`config.mk`:
```
export PLATFORM = asap7
export DESIGN_NAME = rat_intr_ctrl_flat
export DESIGN_NICKNAME = d
export VERILOG_FILES = /design/src/rtl/rat_io_pkg.sv /design/src/rtl/rat_intr_ctrl_if.sv /design/src/rtl/rat_prio_enc.sv /design/src/rtl/rat_intr_ctrl.sv /design/src/flat_wrapper.sv
export SDC_FILE = /design/constraint.sdc
export NUM_CORES = 1
export LEC_CHECK = 0
export BUFFER_PORTS_ARGS = -buffer_cell BUFx3_ASAP7_75t_R
export CAP_MARGIN = 30
export CORE_UTILIZATION = 40
export CORNER = BC
export CTS_CLUSTER_DIAMETER = 10
export CTS_CLUSTER_SIZE = 40
export DETAILED_ROUTE_END_ITERATION = 8
export GPL_TIMING_DRIVEN = 0
export PLACE_DENSITY = 0.63
export SLEW_MARGIN = 20
export SYNTH_ARGS = -nofsm -noshare
export SYNTH_HDL_FRONTEND = slang
export SYNTH_SLANG_ARGS = --single-unit
export TNS_END_PERCENT = 1
```
`constraint.sdc`:
```
# times in ps, capacitances in fF
create_clock -name clk -period 270 [get_ports clk]
set_input_delay 54 -clock clk [delete_from_list [all_inputs] [get_ports clk]]
set_output_delay 54 -clock clk [all_outputs]
set_load 2 [all_outputs]
```
`src/rtl/rat_io_pkg.sv`:
```
// Shared definitions for the interrupt controller and its MCU wrapper:
// I/O port addresses, controller FSM states and a write-decode helper.
package rat_io_pkg;

    localparam logic [7:0] MASK_ID   = 8'h50;
    localparam logic [7:0] STATUS_ID = 8'h51;
    localparam logic [7:0] VECTOR_ID = 8'h52;
    localparam logic [7:0] ACK_ID    = 8'h53;

    typedef enum logic [1:0] {
        ST_IDLE    = 2'd0,
        ST_ASSERT  = 2'd1,
        ST_HOLDOFF = 2'd2
    } rat_state_e;

    // True when the MCU strobes a write to the given port address this cycle.
    function automatic logic port_write(input logic       strb,
                                        input logic [7:0] port_id,
                                        input logic [7:0] target_id);
        return strb & (port_id == target_id);
    endfunction

endpackage

```
`src/rtl/rat_intr_ctrl_if.sv`:
```
// Bus bundle between the MCU-side wrapper and the interrupt controller:
// request lines, the MCU output-port write bus, read data and INTR.
interface rat_intr_ctrl_if #(
    parameter int NUM_SRC = 8
);
    logic [NUM_SRC-1:0] src;
    logic [7:0]         port_id;
    logic [7:0]         out_port;
    logic               io_strb;
    logic [7:0]         in_port;
    logic               intr;

    // MCU / wrapper side drives the bus and request lines.
    modport master (
        output src,
        output port_id,
        output out_port,
        output io_strb,
        input  in_port,
        input  intr
    );

    // Controller side.
    modport slave (
        input  src,
        input  port_id,
        input  out_port,
        input  io_strb,
        output in_port,
        output intr
    );
endinterface

```
`src/rtl/rat_prio_enc.sv`:
```
// Fixed-priority encoder: reports whether any bit is set and the index of
// the lowest-numbered set bit (bit 0 wins). Index is 0 when nothing is set.
module rat_prio_enc #(
    parameter int NUM_SRC = 8
) (
    input  logic [NUM_SRC-1:0] vec_i,
    output logic               valid_o,
    output logic [2:0]         idx_o
);

    // Scan from the top down so the last hit, the lowest index, wins.
    always_comb begin
        valid_o = |vec_i;
        idx_o   = 3'd0;
        for (int i = NUM_SRC - 1; i >= 0; i--) begin
            if (vec_i[i]) begin
                idx_o = 3'(i);
            end else begin
                idx_o = idx_o;
            end
        end
    end

endmodule

```
`src/rtl/rat_intr_ctrl.sv`:
```
// Interrupt controller for the MCU: edge-detects up to eight request lines,
// latches them as pending, gates them with a mask and raises a single INTR
// with fixed-priority vector readback. After an acknowledge, INTR is held
// low for a minimum gap before it may re-assert.
module rat_intr_ctrl
    import rat_io_pkg::*;
#(
    parameter int NUM_SRC    = 8,
    parameter int GAP_CYCLES = 4
) (
    input  logic             clk,
    input  logic             rst_n,
    rat_intr_ctrl_if.slave   bus
);

    localparam logic [3:0] GAP_LOAD = 4'(GAP_CYCLES - 1);

    logic [NUM_SRC-1:0] src_q;
    logic [NUM_SRC-1:0] pending_q;
    logic [NUM_SRC-1:0] pending_d;
    logic [NUM_SRC-1:0] mask_q;
    logic [NUM_SRC-1:0] mask_d;
    logic [NUM_SRC-1:0] src_edge_s;
    logic [NUM_SRC-1:0] ack_clr_s;
    logic [NUM_SRC-1:0] active_s;
    logic               mask_wr_s;
    logic               ack_wr_s;
    logic               prio_valid_s;
    logic [2:0]         prio_idx_s;
    logic [7:0]         mask_ext_s;
    logic [7:0]         pend_ext_s;
    rat_state_e         state_q;
    rat_state_e         state_d;
    logic [3:0]         hold_cnt_q;
    logic [3:0]         hold_cnt_d;
    logic               intr_q;

    // Write decode, edge detection and next values of the pending/mask registers.
    always_comb begin
        mask_wr_s  = port_write(bus.io_strb, bus.port_id, MASK_ID);
        ack_wr_s   = port_write(bus.io_strb, bus.port_id, ACK_ID);
        src_edge_s = bus.src & ~src_q;
        if (ack_wr_s) begin
            ack_clr_s = bus.out_port[NUM_SRC-1:0];
        end else begin
            ack_clr_s = {NUM_SRC{1'b0}};
        end
        // A new edge on a bit being acknowledged wins, so the request is not lost.
        pending_d = (pending_q & ~ack_clr_s) | src_edge_s;
        if (mask_wr_s) begin
            mask_d = bus.out_port[NUM_SRC-1:0];
        end else begin
            mask_d = mask_q;
        end
        active_s = pending_q & mask_q;
    end

    // Source sampling, pending latch and mask register.
    always_ff @(posedge clk or negedge rst_n) begin
        if (!rst_n) begin
            src_q     <= {NUM_SRC{1'b0}};
            pending_q <= {NUM_SRC{1'b0}};
            mask_q    <= {NUM_SRC{1'b0}};
        end else begin
            src_q     <= bus.src;
            pending_q <= pending_d;
            mask_q    <= mask_d;
        end
    end

    rat_prio_enc #(
        .NUM_SRC (NUM_SRC)
    ) u_prio_enc (
        .vec_i   (active_s),
        .valid_o (prio_valid_s),
        .idx_o   (prio_idx_s)
    );

    // INTR sequencing: raise on active requests, drop on acknowledge into a
    // fixed-length hold-off, or drop straight to idle if masking removes the cause.
    always_comb begin
        state_d    = state_q;
        hold_cnt_d = hold_cnt_q;
        case (state_q)
            ST_IDLE: begin
                if (|active_s) begin
                    state_d = ST_ASSERT;
                end else begin
                    state_d = ST_IDLE;
                end
            end
            ST_ASSERT: begin
                if (ack_wr_s) begin
                    state_d    = ST_HOLDOFF;
                    hold_cnt_d = GAP_LOAD;
                end else if (!(|active_s)) begin
                    state_d = ST_IDLE;
                end else begin
                    state_d = ST_ASSERT;
                end
            end
            ST_HOLDOFF: begin
                if (hold_cnt_q == 4'd0) begin
                    state_d = ST_IDLE;
                end else begin
                    hold_cnt_d = hold_cnt_q - 4'd1;
                end
            end
            default: begin
                state_d    = ST_IDLE;
                hold_cnt_d = 4'd0;
            end
        endcase
    end

    // State, hold-off counter and the registered INTR output.
    always_ff @(posedge clk or negedge rst_n) begin
        if (!rst_n) begin
            state_q    <= ST_IDLE;
            hold_cnt_q <= 4'd0;
            intr_q     <= 1'b0;
        end else begin
            state_q    <= state_d;
            hold_cnt_q <= hold_cnt_d;
            intr_q     <= (state_d == ST_ASSERT);
        end
    end

    // Zero-extend mask/pending to the 8-bit read bus; unused bits read 0.
    always_comb begin
        mask_ext_s = 8'h00;
        pend_ext_s = 8'h00;
        for (int i = 0; i < NUM_SRC; i++) begin
            mask_ext_s[i] = mask_q[i];
            pend_ext_s[i] = pending_q[i];
        end
    end

    // Read mux toward the wrapper; non-matching IDs contribute 0 to its OR.
    always_comb begin
        case (bus.port_id)
            MASK_ID:   bus.in_port = mask_ext_s;
            STATUS_ID: bus.in_port = pend_ext_s;
            VECTOR_ID: bus.in_port = {prio_valid_s, 4'b0000, prio_idx_s};
            default:   bus.in_port = 8'h00;
        endcase
    end

    assign bus.intr = intr_q;

endmodule

```
`src/flat_wrapper.sv`:
```
// flat-port wrapper written by rule: the top's interface ports become plain ports
module rat_intr_ctrl_flat import rat_io_pkg::*;
#(
    parameter int NUM_SRC    = 8,
    parameter int GAP_CYCLES = 4
)
  (clk, rst_n, bus_src, bus_port_id, bus_out_port, bus_io_strb, bus_in_port, bus_intr);
  rat_intr_ctrl_if #(.NUM_SRC(NUM_SRC)) bus_i ();
  input  logic clk;
  input  logic rst_n;
  input wire logic [$bits(bus_i.src)-1:0] bus_src;
  input wire logic [$bits(bus_i.port_id)-1:0] bus_port_id;
  input wire logic [$bits(bus_i.out_port)-1:0] bus_out_port;
  input wire logic [$bits(bus_i.io_strb)-1:0] bus_io_strb;
  output wire logic [$bits(bus_i.in_port)-1:0] bus_in_port;
  output wire logic [$bits(bus_i.intr)-1:0] bus_intr;
  assign bus_i.src = bus_src;
  assign bus_i.port_id = bus_port_id;
  assign bus_i.out_port = bus_out_port;
  assign bus_i.io_strb = bus_io_strb;
  assign bus_in_port = bus_i.in_port;
  assign bus_intr = bus_i.intr;
  rat_intr_ctrl #(.NUM_SRC(NUM_SRC), .GAP_CYCLES(GAP_CYCLES)) u_core (.clk(clk), .rst_n(rst_n), .bus(bus_i));
endmodule
```
# == Word-level counts from Yosys, hierarchy flattened ==
# Cells that the tools add are included.
# classes
n_reduce_logical,4
eq_ne,9
n_bitwise,9
n_mux,17
add_sub_neg,1
# op_table
operator,count
$eq 8x7->1 const B,4
$and 8x8->8,3
$mux 3,8
$pmux 8 s3,1
$not 8->8,2
$pmux 4 s3,1
$mux 4,2
$mux 8,1
$or 8x8->8,1
$reduce_or 8->1,1
$pmux 2 s3,1
$eq 2x1->1 const B,2
$logic_not 4->1,1
$mux 2,2
$sub 4x1->4 const B,1
$reduce_and 3->1,1
$and 1x1->1,2
$eq 2x2->1 const B,1
$logic_not 2->1,1
$ne 2x1->1 const B,1
$ne 2x2->1 const B,1
$mux 1,1
$not 1->1,1
# totals
elab_cells,46
register_bits,31
output_inout_bits,9
inputBits,27

# == Depth between registers and ports, before layout ==
# Gate-level depths: netlist (run 1).
# depth
word_depth,10
ltp_mapped,7
mapped_depth_nobuf,4

# == Modules after synthesis ==
# A second synthesis (run 1) with hierarchy kept.
# hier_totals
cells_unflattened,158
hier_area_um2,23.197
# by_module_without_submodules
module,cells_per_inst,area_per_inst_um2,n_inst,seq_area_each_um2
rat_intr_ctrl,141,21.768,1,11.372
rat_prio_enc,17,1.429,1,0.000

# == Worst setup path after synthesis (run 1) ==
# Ideal clock, no wire load.
# synth_timing
path_kind,in2out
start,input port bus_port_id[0]
end,output port bus_in_port[3]
cell_stages,4
t_arrival_ps,143.0
n_path_buf,1
path_slack_ps,73.0
path_cell_list,BUFx2 -> INVx1 -> OR3x1 -> OAI22x1
# synth_via
elab_chain_cells,2
elab_cells_between_ends,4
classes_between,eq/ne: 3; mux: 1
# synth_lines
item,line_no,rtl
"start, declared",flat_wrapper.sv:12,input wire logic [$bits(bus_i.port_id)-1:0] bus_port_id;
$eq 8x7->1,rat_intr_ctrl.sv:141,case (bus.port_id)
$pmux 8 s3 *,rat_intr_ctrl.sv:141,
"end, declared",flat_wrapper.sv:15,output wire logic [$bits(bus_i.in_port)-1:0] bus_in_port;
# Mark *: on every way between the ends. The rest lies on a longest branch, timed or not.

# == Worst setup path in the final report (run 1) ==
# layout_timing
start,"register u_core.pending_q[3], in the netlist u_core.pend_ext_s[3]"
end,output port bus_in_port[7]
# layout_via
elab_chain_cells,3
# layout_lines
item,line_no,rtl
"start, declared",rat_intr_ctrl.sv:19,logic [NUM_SRC-1:0] pending_q;
"start signal, assigned",rat_intr_ctrl.sv:62,pending_q <= {NUM_SRC{1'b0}};
"start signal, assigned",rat_intr_ctrl.sv:66,pending_q <= pending_d;
$and 8x8->8,rat_intr_ctrl.sv:55,active_s = pending_q & mask_q;
$reduce_or 8->1,rat_prio_enc.sv:13,valid_o = |vec_i;
$pmux 8 s3,rat_intr_ctrl.sv:141,
# No other way between the ends.

==> results of run 1 <==
## routing by layer
| metal | GRT usage (%) | wire, um | part of all wire [%] | up-vias |
|---|---|---|---|---|
| M7 | 0 | 0 | 0 | - |
| M6 | 0 | 0 | 0 | 0 |
| M5 | 2.554 | 21 | 4.6 | 0 |
| M4 | 2.313 | 45 | 9.8 | 21 |
| M3 | 12.95 | 226 | 49 | 99 |
| M2 | 13.67 | 166 | 36 | 963 |
| M1 | - | - | - | 654 |
## critical path, delay by kind of cell (launching register included)
| kind | cells | cell delay [ps] |
|---|---|---|
| and+or+nand+nor | 2 | 47 |
| buffers and inverters | 1 | 14 |
| DFF | 1 | 59 |
| AOI/OAI and AO/OA | 2 | 37 |
## kinds of logic after synthesis
| family | after synthesis | share of synthesized area (%) |
|---|---|---|
| AOI/OAI and AO/OA | 56 | 27.36 |
| other | 1 | 0.1861 |
| buffers and inverters | 20 | 6.079 |
| DFF | 30 | 48.39 |
| and+or+nand+nor | 47 | 17.99 |
## registers in the layout, indices dropped and copies added (netlist names)
signal	cells
u_core.hold_cnt_q	4
u_core.bus.intr	1
u_core.src_q	8
u_core.mask_ext_s	8
u_core.pend_ext_s	8
u_core.state_q	1
## power by group through the flow
stage / Sequential (mW) / Clock (mW) / Combinational (mW)
after global placement: 0.157 / 0 / 0.0439
after detailed placement: 0.158 / 0 / 0.0447
final: 0.154 / 0.127 / 0.0450
after CTS: 0.153 / 0.129 / 0.0448
after global routing: 0.154 / 0.133 / 0.0473
after floorplan: 0.157 / 0 / 0.0256
## cell type report
class                           instances  area, um2  area share (%)
Multi-Input combinational cell        103      10.66           35.26
Timing Repair Buffer                   34      2.974           9.841
Buffer                                  7     0.8602           2.846
Tap cell                               56      1.633           5.403
Tie cell                               30      1.312           4.342
Inverter                               13     0.5686           1.881
Clock buffer                            8     0.8456           2.798
Sequential cell                        30      11.37           37.63
## final timing paths
path	slack, ps	startpoint	depth (start not counted)	endpoint
setup / recovery	23	u_core.pend_ext_s[3]	5	bus_in_port[7]
hold / removal	14	bus_src[1]	1	u_core.src_q[1]
setup reg to reg	119	u_core.hold_cnt_q[0]	4	u_core.hold_cnt_q[1]
hold reg to reg	39	u_core.src_q[7]	1	u_core.pend_ext_s[7]
max in group asynchronous	231	rst_n	1	u_core.hold_cnt_q[3]
min in group asynchronous	24	rst_n	1	u_core.src_q[6]
## cell usage in the layout, fill, tap and decap left out
cell,count
BUFx3,35
DFFASRHQNx1,30
TIEHIx1,30
NAND2x1,15
INVx1,13
AO21x1,13
OA21x2,13
NOR2x1,9
BUFx2,9
AOI21x1,9
AND3x1,8
OAI22x1,8
OR2x2,5
OA211x2,5
AND4x1,3
OR3x1,3
AO221x1,3
BUFx6f,2
OA22x2,2
OAI21x1,2
AND2x2,1
OR4x1,1
AOI221x1,1
AND5x1,1
OR5x1,1
BUFx12f,1
BUFx8,1
BUFx12,1
## per-stage QoR
stage                     total power, mW  cell area [um2]  hold slack, ps  setup slack [ps]  instances
final                              0.3252            30.22           14.24             22.89        281
after floorplan                    0.1825            24.77           37.10             73.04        183
after detailed placement           0.2024            29.38           39.56             38.29        273
after global placement             0.2014            29.38           39.11             38.22        273
after CTS                          0.3271            30.22           13.22             22.30        281
after global routing               0.3346            30.22           11.56             16.28        281
==> results.toml, run 1 <==
[outcome]
status = "complete, no violations"

[clock_tree]
cts_setup_buffers = 0
cts_max_path_buffers = 2
post_cts_resized = 0
cts_inserted_buffers = 5
ctsHoldBuffers = 0
h-tree-depth = 2
path_clk_slew_ps = 21
clk_latency_ps = 36
numClockSinks = 30
cts_root_buffer = "BUFx2"
cts_tree = "done"

[layout]
nFillCells = 303
drive_above_1_share_pct = 33.33
final_util_pct = 52.51
layout.nets = 251
n_antenna_cell = 0
area_growth_pct = 28.60

[sta]
final.setup.tns_ps = 0
period_minus_slack_ps = 247.1
setup_viol = 0
worst_pin_slew_ps = 66.65
final-max-slew-violation-count = 0
max_freq_ghz = 4.047
rsz0062_at_grt = "no"
period_share_pct = 91.52
max_slew_margin_pct = 79.17
fin_skew_ps = 2.433
hold_viol_final = 0

[pwr]
p_switching_mw = 0.08618
peakVddDrop_mv = 2.372
p_int_mw = 0.2390
p_comb_share_pct = 13.8
p_seq_share_pct = 47.2
p_leak_nw = 17.63
switching_share_pct = 26.50
p_clk_share_pct = 38.9
power.density_mw_per_mm2 = 10760

[placement]
post-dp-hpwl_um = 352.6
gp_congestion = 0.5153
portBuffers = 34

[routing]
drc = 0
wl_um = 459
drt_iter0_drc = 32
vias_per_cell = 6.181
wl_per_cell_um = 1.633
first_pass_iters = 4
antenna_left = 0
dr_total_vias = 1737

[critical_path]
endpoint_kind = "output pin"
cp-start-kind = "flip-flop"
slowest_stage = "DFFASRHQNx1"
critical_path.max_stage_delay_ps = 59
cp_cell_sequence = "OAI22x1, OR4x1, AND3x1, OA21x2, BUFx3"
path_class = "reg2out"
cp_max_fo = 5
crit_required_ps = 216
cp.arrival_ps = 193

[flow_run]
cap_violations = 0

[synth]
yosysWarnings = 1
synthTopCellsByCount = "DFFASRHQNx1, NAND2x1, AO21x1, INVx1, OA21x2"
synth-async-reset-ratio_pct = 100.0
ys_ff_latch = 30
synthTopCellsByArea = "DFFASRHQNx1, OA21x2, NAND2x1, OAI22x1, AO21x1"
avgSynthCellArea_um2 = 0.1526
yosysTopAreaCell = "DFFASRHQNx1"
synthDistinctLibCells = 26
syn_inst = 154
synthMostInstantiatedCell = "DFFASRHQNx1"
yosysTopAreaCellShare_pct = 48.39
ys_seq_area_share_pct = 48.39
yosys_most_used_dff = "DFFASRHQNx1"
syn_area_um2 = 23.50

[global_routing]
grt_overflow_total = 0
grt_start_max_net_pins = 31
grt_pass1_wl_um = 746
grt_pass1_vias = 1709
grtUsageTotal_pct = 6.437

[hold_path]
hold_class = "in2reg"

[floorplanning]
rows = 28
ioPinCount = 36
start_util_pct = 40.83
die_w_um = 9.665
fp.dieArea_um2 = 93.41
die_h_um = 9.665
core_um2 = 57.56
Power figures use the tool's default switching activity.
==> run 2: changes to the inputs <==
--- a/config.mk
+++ b/config.mk
@@ -14,6 +14,7 @@
 export DETAILED_ROUTE_END_ITERATION = 8
 export GPL_TIMING_DRIVEN = 0
 export PLACE_DENSITY = 0.63
+export RECOVER_POWER = 25
 export SLEW_MARGIN = 20
 export SYNTH_ARGS = -nofsm -noshare
 export SYNTH_HDL_FRONTEND = slang
==> run 2 against run 1 <==
  * Worst hold slack stayed put
  * Sequential power hardly changed
  * Setup slack stayed put
  * Sequential share of layout area hardly changed
  * Largest power group unchanged
  * Via count stayed put
  * Critical path depth stayed put
  * Highest routed layer unchanged
  * Core utilization hardly changed
  * Final area hardly changed
  * Largest cell class unchanged
  * Count of clock-buffer cells in the layout stayed put
  * Sequential cell count stayed put
  * Clock power hardly changed
  * Cell count stayed put
==> results.toml, run 2 (synthesis results as in run 1) <==
[outcome]
status = "complete, no violations"

[placement]
portBuffers = 34
post-dp-hpwl_um = 352.6
gp_congestion = 0.5153
postPlaceCellArea_um2 = 29.38
place_ws_ps = 38.29

[routing]
wl_um = 459
drc = 0
vias_per_cell = 6.181
wirelength_m2_um = 166
first_pass_iters = 4
wl_per_cell_um = 1.633
top_layer = "M5"
m4_length_um = 45
dr_total_vias = 1737
wl_m3_um = 226
drt_iter0_drc = 32
antenna_left = 0

[layout]
area_growth_pct = 28.54
fin_area_um2 = 30.21
layout.nets = 251
drive_above_1_share_pct = 33.33
final_cell_mix = "BUFx3, DFFASRHQNx1, TIEHIx1, NAND2x1"
layout_commonest_cell = "BUFx3"
n_antenna_cell = 0

[clock_tree]
numClockSinks = 30
h-tree-depth = 2
cts_root_buffer = "BUFx2"
clk_latency_ps = 36
cts_setup_buffers = 0
cts_tree = "done"
cts_max_path_buffers = 2
path_clk_slew_ps = 21
post_cts_resized = 0
ctsHoldBuffers = 0
cts_inserted_buffers = 5

[pwr]
p_leak_nw = 17.60
p_comb_share_pct = 13.8
total_power_mw = 0.3251
p_int_mw = 0.2389
peakVddDrop_mv = 2.372
p_switching_mw = 0.08618
p_clk_share_pct = 38.9
switching_share_pct = 26.51
p_seq_share_pct = 47.3
power.density_mw_per_mm2 = 10760

[floorplanning]
die_h_um = 9.665
fp.dieArea_um2 = 93.41
start_util_pct = 40.83
rows = 28
die_w_um = 9.665
core_um2 = 57.56
ioPinCount = 36

[sta]
setup_viol = 0
period_minus_slack_ps = 247.1
period_share_pct = 91.52
layout_setup_ws_ps = 22.89
whs_ps = 14.24
final-max-slew-violation-count = 0
worst_pin_slew_ps = 95.88
max_freq_ghz = 4.047
rsz0062_at_grt = "no"
max_slew_margin_pct = 70.04
final.setup.tns_ps = 0
fin_skew_ps = 2.433
hold_viol_final = 0

[global_routing]
grt_overflow_total = 0
grtUsageTotal_pct = 6.437
grt_pass1_vias = 1709
grt_pass1_wl_um = 746
grt_start_max_net_pins = 31

[critical_path]
cp.arrival_ps = 193
path_class = "reg2out"
cp-start-kind = "flip-flop"
crit_required_ps = 216
cp_max_fo = 5
endpoint_kind = "output pin"

[flow_run]
cap_violations = 0

[hold_path]
hold_class = "in2reg"
==> run 2: changes by cell type in the layout (fill, tap and decap cells not counted) <==
cell / previous run / this run
BUFx2: 9 / 10
BUFx3: 35 / 34
==> run 2: path summary, 6_finish.rpt <==
| path | start | to | slack (ps) | cells past startpoint |
|---|---|---|---|---|
| max in group asynchronous | rst_n | u_core.hold_cnt_q[3] | 219 | 1 |
| setup reg to reg | u_core.hold_cnt_q[0] | u_core.hold_cnt_q[1] | 119 | 4 |
| setup / recovery | u_core.pend_ext_s[3] | bus_in_port[7] | 23 | 5 |
| min in group asynchronous | rst_n | u_core.src_q[6] | 32 | 1 |
| hold reg to reg | u_core.src_q[7] | u_core.pend_ext_s[7] | 39 | 1 |
| hold / removal | bus_src[1] | u_core.src_q[1] | 14 | 1 |
==> run 2: cell type report <==
type,instances,area (um2)
clock buffer,8,0.8456
tie,30,1.312
sequential,30,11.37
inverter,13,0.5686
multi-input combinational,103,10.66
fill,304,27.35
tap,56,1.633
buffer,7,0.8602
timing repair buffer,34,2.960
==> run 2: metrics by stage <==
stage	util (%)	std cells
floorplan	-	183
global placement	51.04	273
detailed placement	51.04	273
CTS	52.51	281
global route	52.48	281
finish	52.48	281
==> run 2: routing by layer <==
metal  vias up  global-route usage [%]
M7           -                       0
M6           0                       0
M5           0                   2.554
M4          21                   2.313
M3          99                   12.95
M2         963                   13.67
M1         654                       -
==> run 2: power by group through the flow <==
| stage | clock network, mW | logic, mW | registers (mW) |
|---|---|---|---|
| after floorplan | 0 | 0.0256 | 0.157 |
| after global placement | 0 | 0.0439 | 0.157 |
| after detailed placement | 0 | 0.0447 | 0.158 |
| after CTS | 0.129 | 0.0448 | 0.153 |
| after global routing | 0.133 | 0.0471 | 0.154 |
| final | 0.127 | 0.0448 | 0.154 |
==> run 2: critical path: stages, from the launching register on <==
cell	delay, ps
DFFASRHQNx1	59
OAI22x1	20
OR4x1	32
AND3x1	15
OA21x2	17
BUFx3	14
==> run 3: changes to the inputs <==
--- a/config.mk
+++ b/config.mk
@@ -7,6 +7,7 @@
 export LEC_CHECK = 0
 export BUFFER_PORTS_ARGS = -buffer_cell BUFx3_ASAP7_75t_R
 export CAP_MARGIN = 30
+export CORE_ASPECT_RATIO = 0.9
 export CORE_UTILIZATION = 40
 export CORNER = BC
 export CTS_CLUSTER_DIAMETER = 10
==> run 3 against run 2 <==
  * Final area shrank 0.39%
  * Clock power is essentially flat
  * Power grew 0.56%
  * Clock skew grew 0.24 ps
  * Fmax shrank 0.89%
  * Via count shrank 4.0%
==> results.toml, run 3 (synthesis results as in run 1) <==
[clock_tree]
cts_tree = "done"
cts_setup_buffers = 0
ctsHoldBuffers = 0
cts_inserted_buffers = 5
clk_latency_ps = 37
numClockSinks = 30
cts_max_path_buffers = 2
cts_root_buffer = "BUFx2"
post_cts_resized = 0
h-tree-depth = 2
path_clk_slew_ps = 21

[global_routing]
grt_pass1_wl_um = 779
grt_start_max_net_pins = 31
grtUsageTotal_pct = 6.497
grt_overflow_total = 0
grt_pass1_vias = 1711

[layout]
area_growth_pct = 28.04
final_util_pct = 53.28
layout_commonest_cell = "BUFx3"
layout.nets = 251
drive_above_1_share_pct = 33.33
final_cell_mix = "BUFx3, DFFASRHQNx1, TIEHIx1, NAND2x1"
instances_no_fill = 277
n_antenna_cell = 0

[routing]
drc = 0
antenna_left = 0
drt_iter0_drc = 34
wl_um = 464
vias_per_cell = 6.018
first_pass_iters = 3
dr_total_vias = 1667
wl_per_cell_um = 1.675

[critical_path]
cp_max_fo = 5
cp.buffers_inverters = 1
critical_path.max_stage_delay_ps = 59
endpoint_kind = "output pin"
r2r_cells = 4
crit_cells = 5
slowest_stage = "DFFASRHQNx1"
cp.arrival_ps = 195
cp_cell_sequence = "OAI22x1, OR4x1, AND3x1, OA21x2, BUFx3"
cp-start-kind = "flip-flop"
cp_top_family = "flip-flops"
crit_required_ps = 216
path_class = "reg2out"

[sta]
period_share_pct = 92.35
hold_viol_final = 0
max_freq_ghz = 4.011
final.setup.tns_ps = 0
whs_ps = 13.32
fin_skew_ps = 2.671
worst_pin_slew_ps = 98.34
final-max-slew-violation-count = 0
max_slew_margin_pct = 69.27
rsz0062_at_grt = "no"
period_minus_slack_ps = 249.3
setup_viol = 0

[floorplanning]
rows = 26
die_w_um = 10.08
fp.dieArea_um2 = 93.44
start_util_pct = 41.61
die_h_um = 9.271
core_um2 = 56.48
ioPinCount = 36

[placement]
dpl.cell_count = 269
gp_congestion = 0.5604
post-dp-hpwl_um = 353.7
portBuffers = 34

[outcome]
status = "complete, no violations"

[pwr]
total_power_mw = 0.3269
peakVddDrop_mv = 2.846
power.density_mw_per_mm2 = 10860
p_leak_nw = 17.60

[flow_run]
cap_violations = 0

[hold_path]
hold_depth = 1
hold_class = "in2reg"
run 3: cell counts in the layout (fill, tap and decap cells not counted):
Identical to the previous run, type by type.
run 3: layer usage:
metal  share of wire [%]  global-route usage [%]  routed length [um]  up-vias
M6                     0                       0                   0        0
M3                    46                   12.52                 215       77
M1                     -                       -                   -      654
M7                     0                       0                   0        -
M5                   3.9                   2.249                  18        0
M2                    42                   14.31                 195      914
M4                   7.5                   2.785                  35       22
run 3: worst reg2reg max path, stage by stage, from the launching register on:
cell,delay [ps]
DFFASRHQNx1,55
AND3x1,24
NAND2x1,14
AND5x1,31
AO221x1,16
run 3: area by class of cell:
class / instances / area (um2)
Tie cell: 30 / 1.312
Clock buffer: 8 / 0.8456
Multi-Input combinational cell: 103 / 10.66
Buffer: 7 / 0.8602
Fill cell: 305 / 26.39
Sequential cell: 30 / 11.37
Inverter: 13 / 0.5686
Tap cell: 52 / 1.516
Timing Repair Buffer: 34 / 2.960
run 3: report_power, final:
part | total [mW] | internal, mW | leakage (nW) | switching [mW]
Clock | 0.128 | 0.0710 | 0.641 | 0.0575
Sequential | 0.153 | 0.146 | 3.73 | 0.00740
Combinational | 0.0450 | 0.0219 | 13.2 | 0.0231
run 3: final timing paths:
path	end	slack (ps)	start
setup reg to reg	u_core.hold_cnt_q[1]	118	u_core.hold_cnt_q[0]
max in group asynchronous	u_core.hold_cnt_q[1]	219	rst_n
setup / recovery	bus_in_port[7]	21	u_core.mask_ext_s[3]
hold / removal	u_core.src_q[2]	13	bus_src[2]
hold reg to reg	u_core.pend_ext_s[6]	38	u_core.src_q[6]
min in group asynchronous	u_core.pend_ext_s[2]	31	rst_n
run 3: stage by stage:
step	cell area [um2]	setup slack, ps
after floorplan	24.77	73.04
after global routing	30.09	13.58
after detailed placement	29.26	37.92
after global placement	29.26	38.55
after CTS	30.11	20.15
final	30.09	20.67
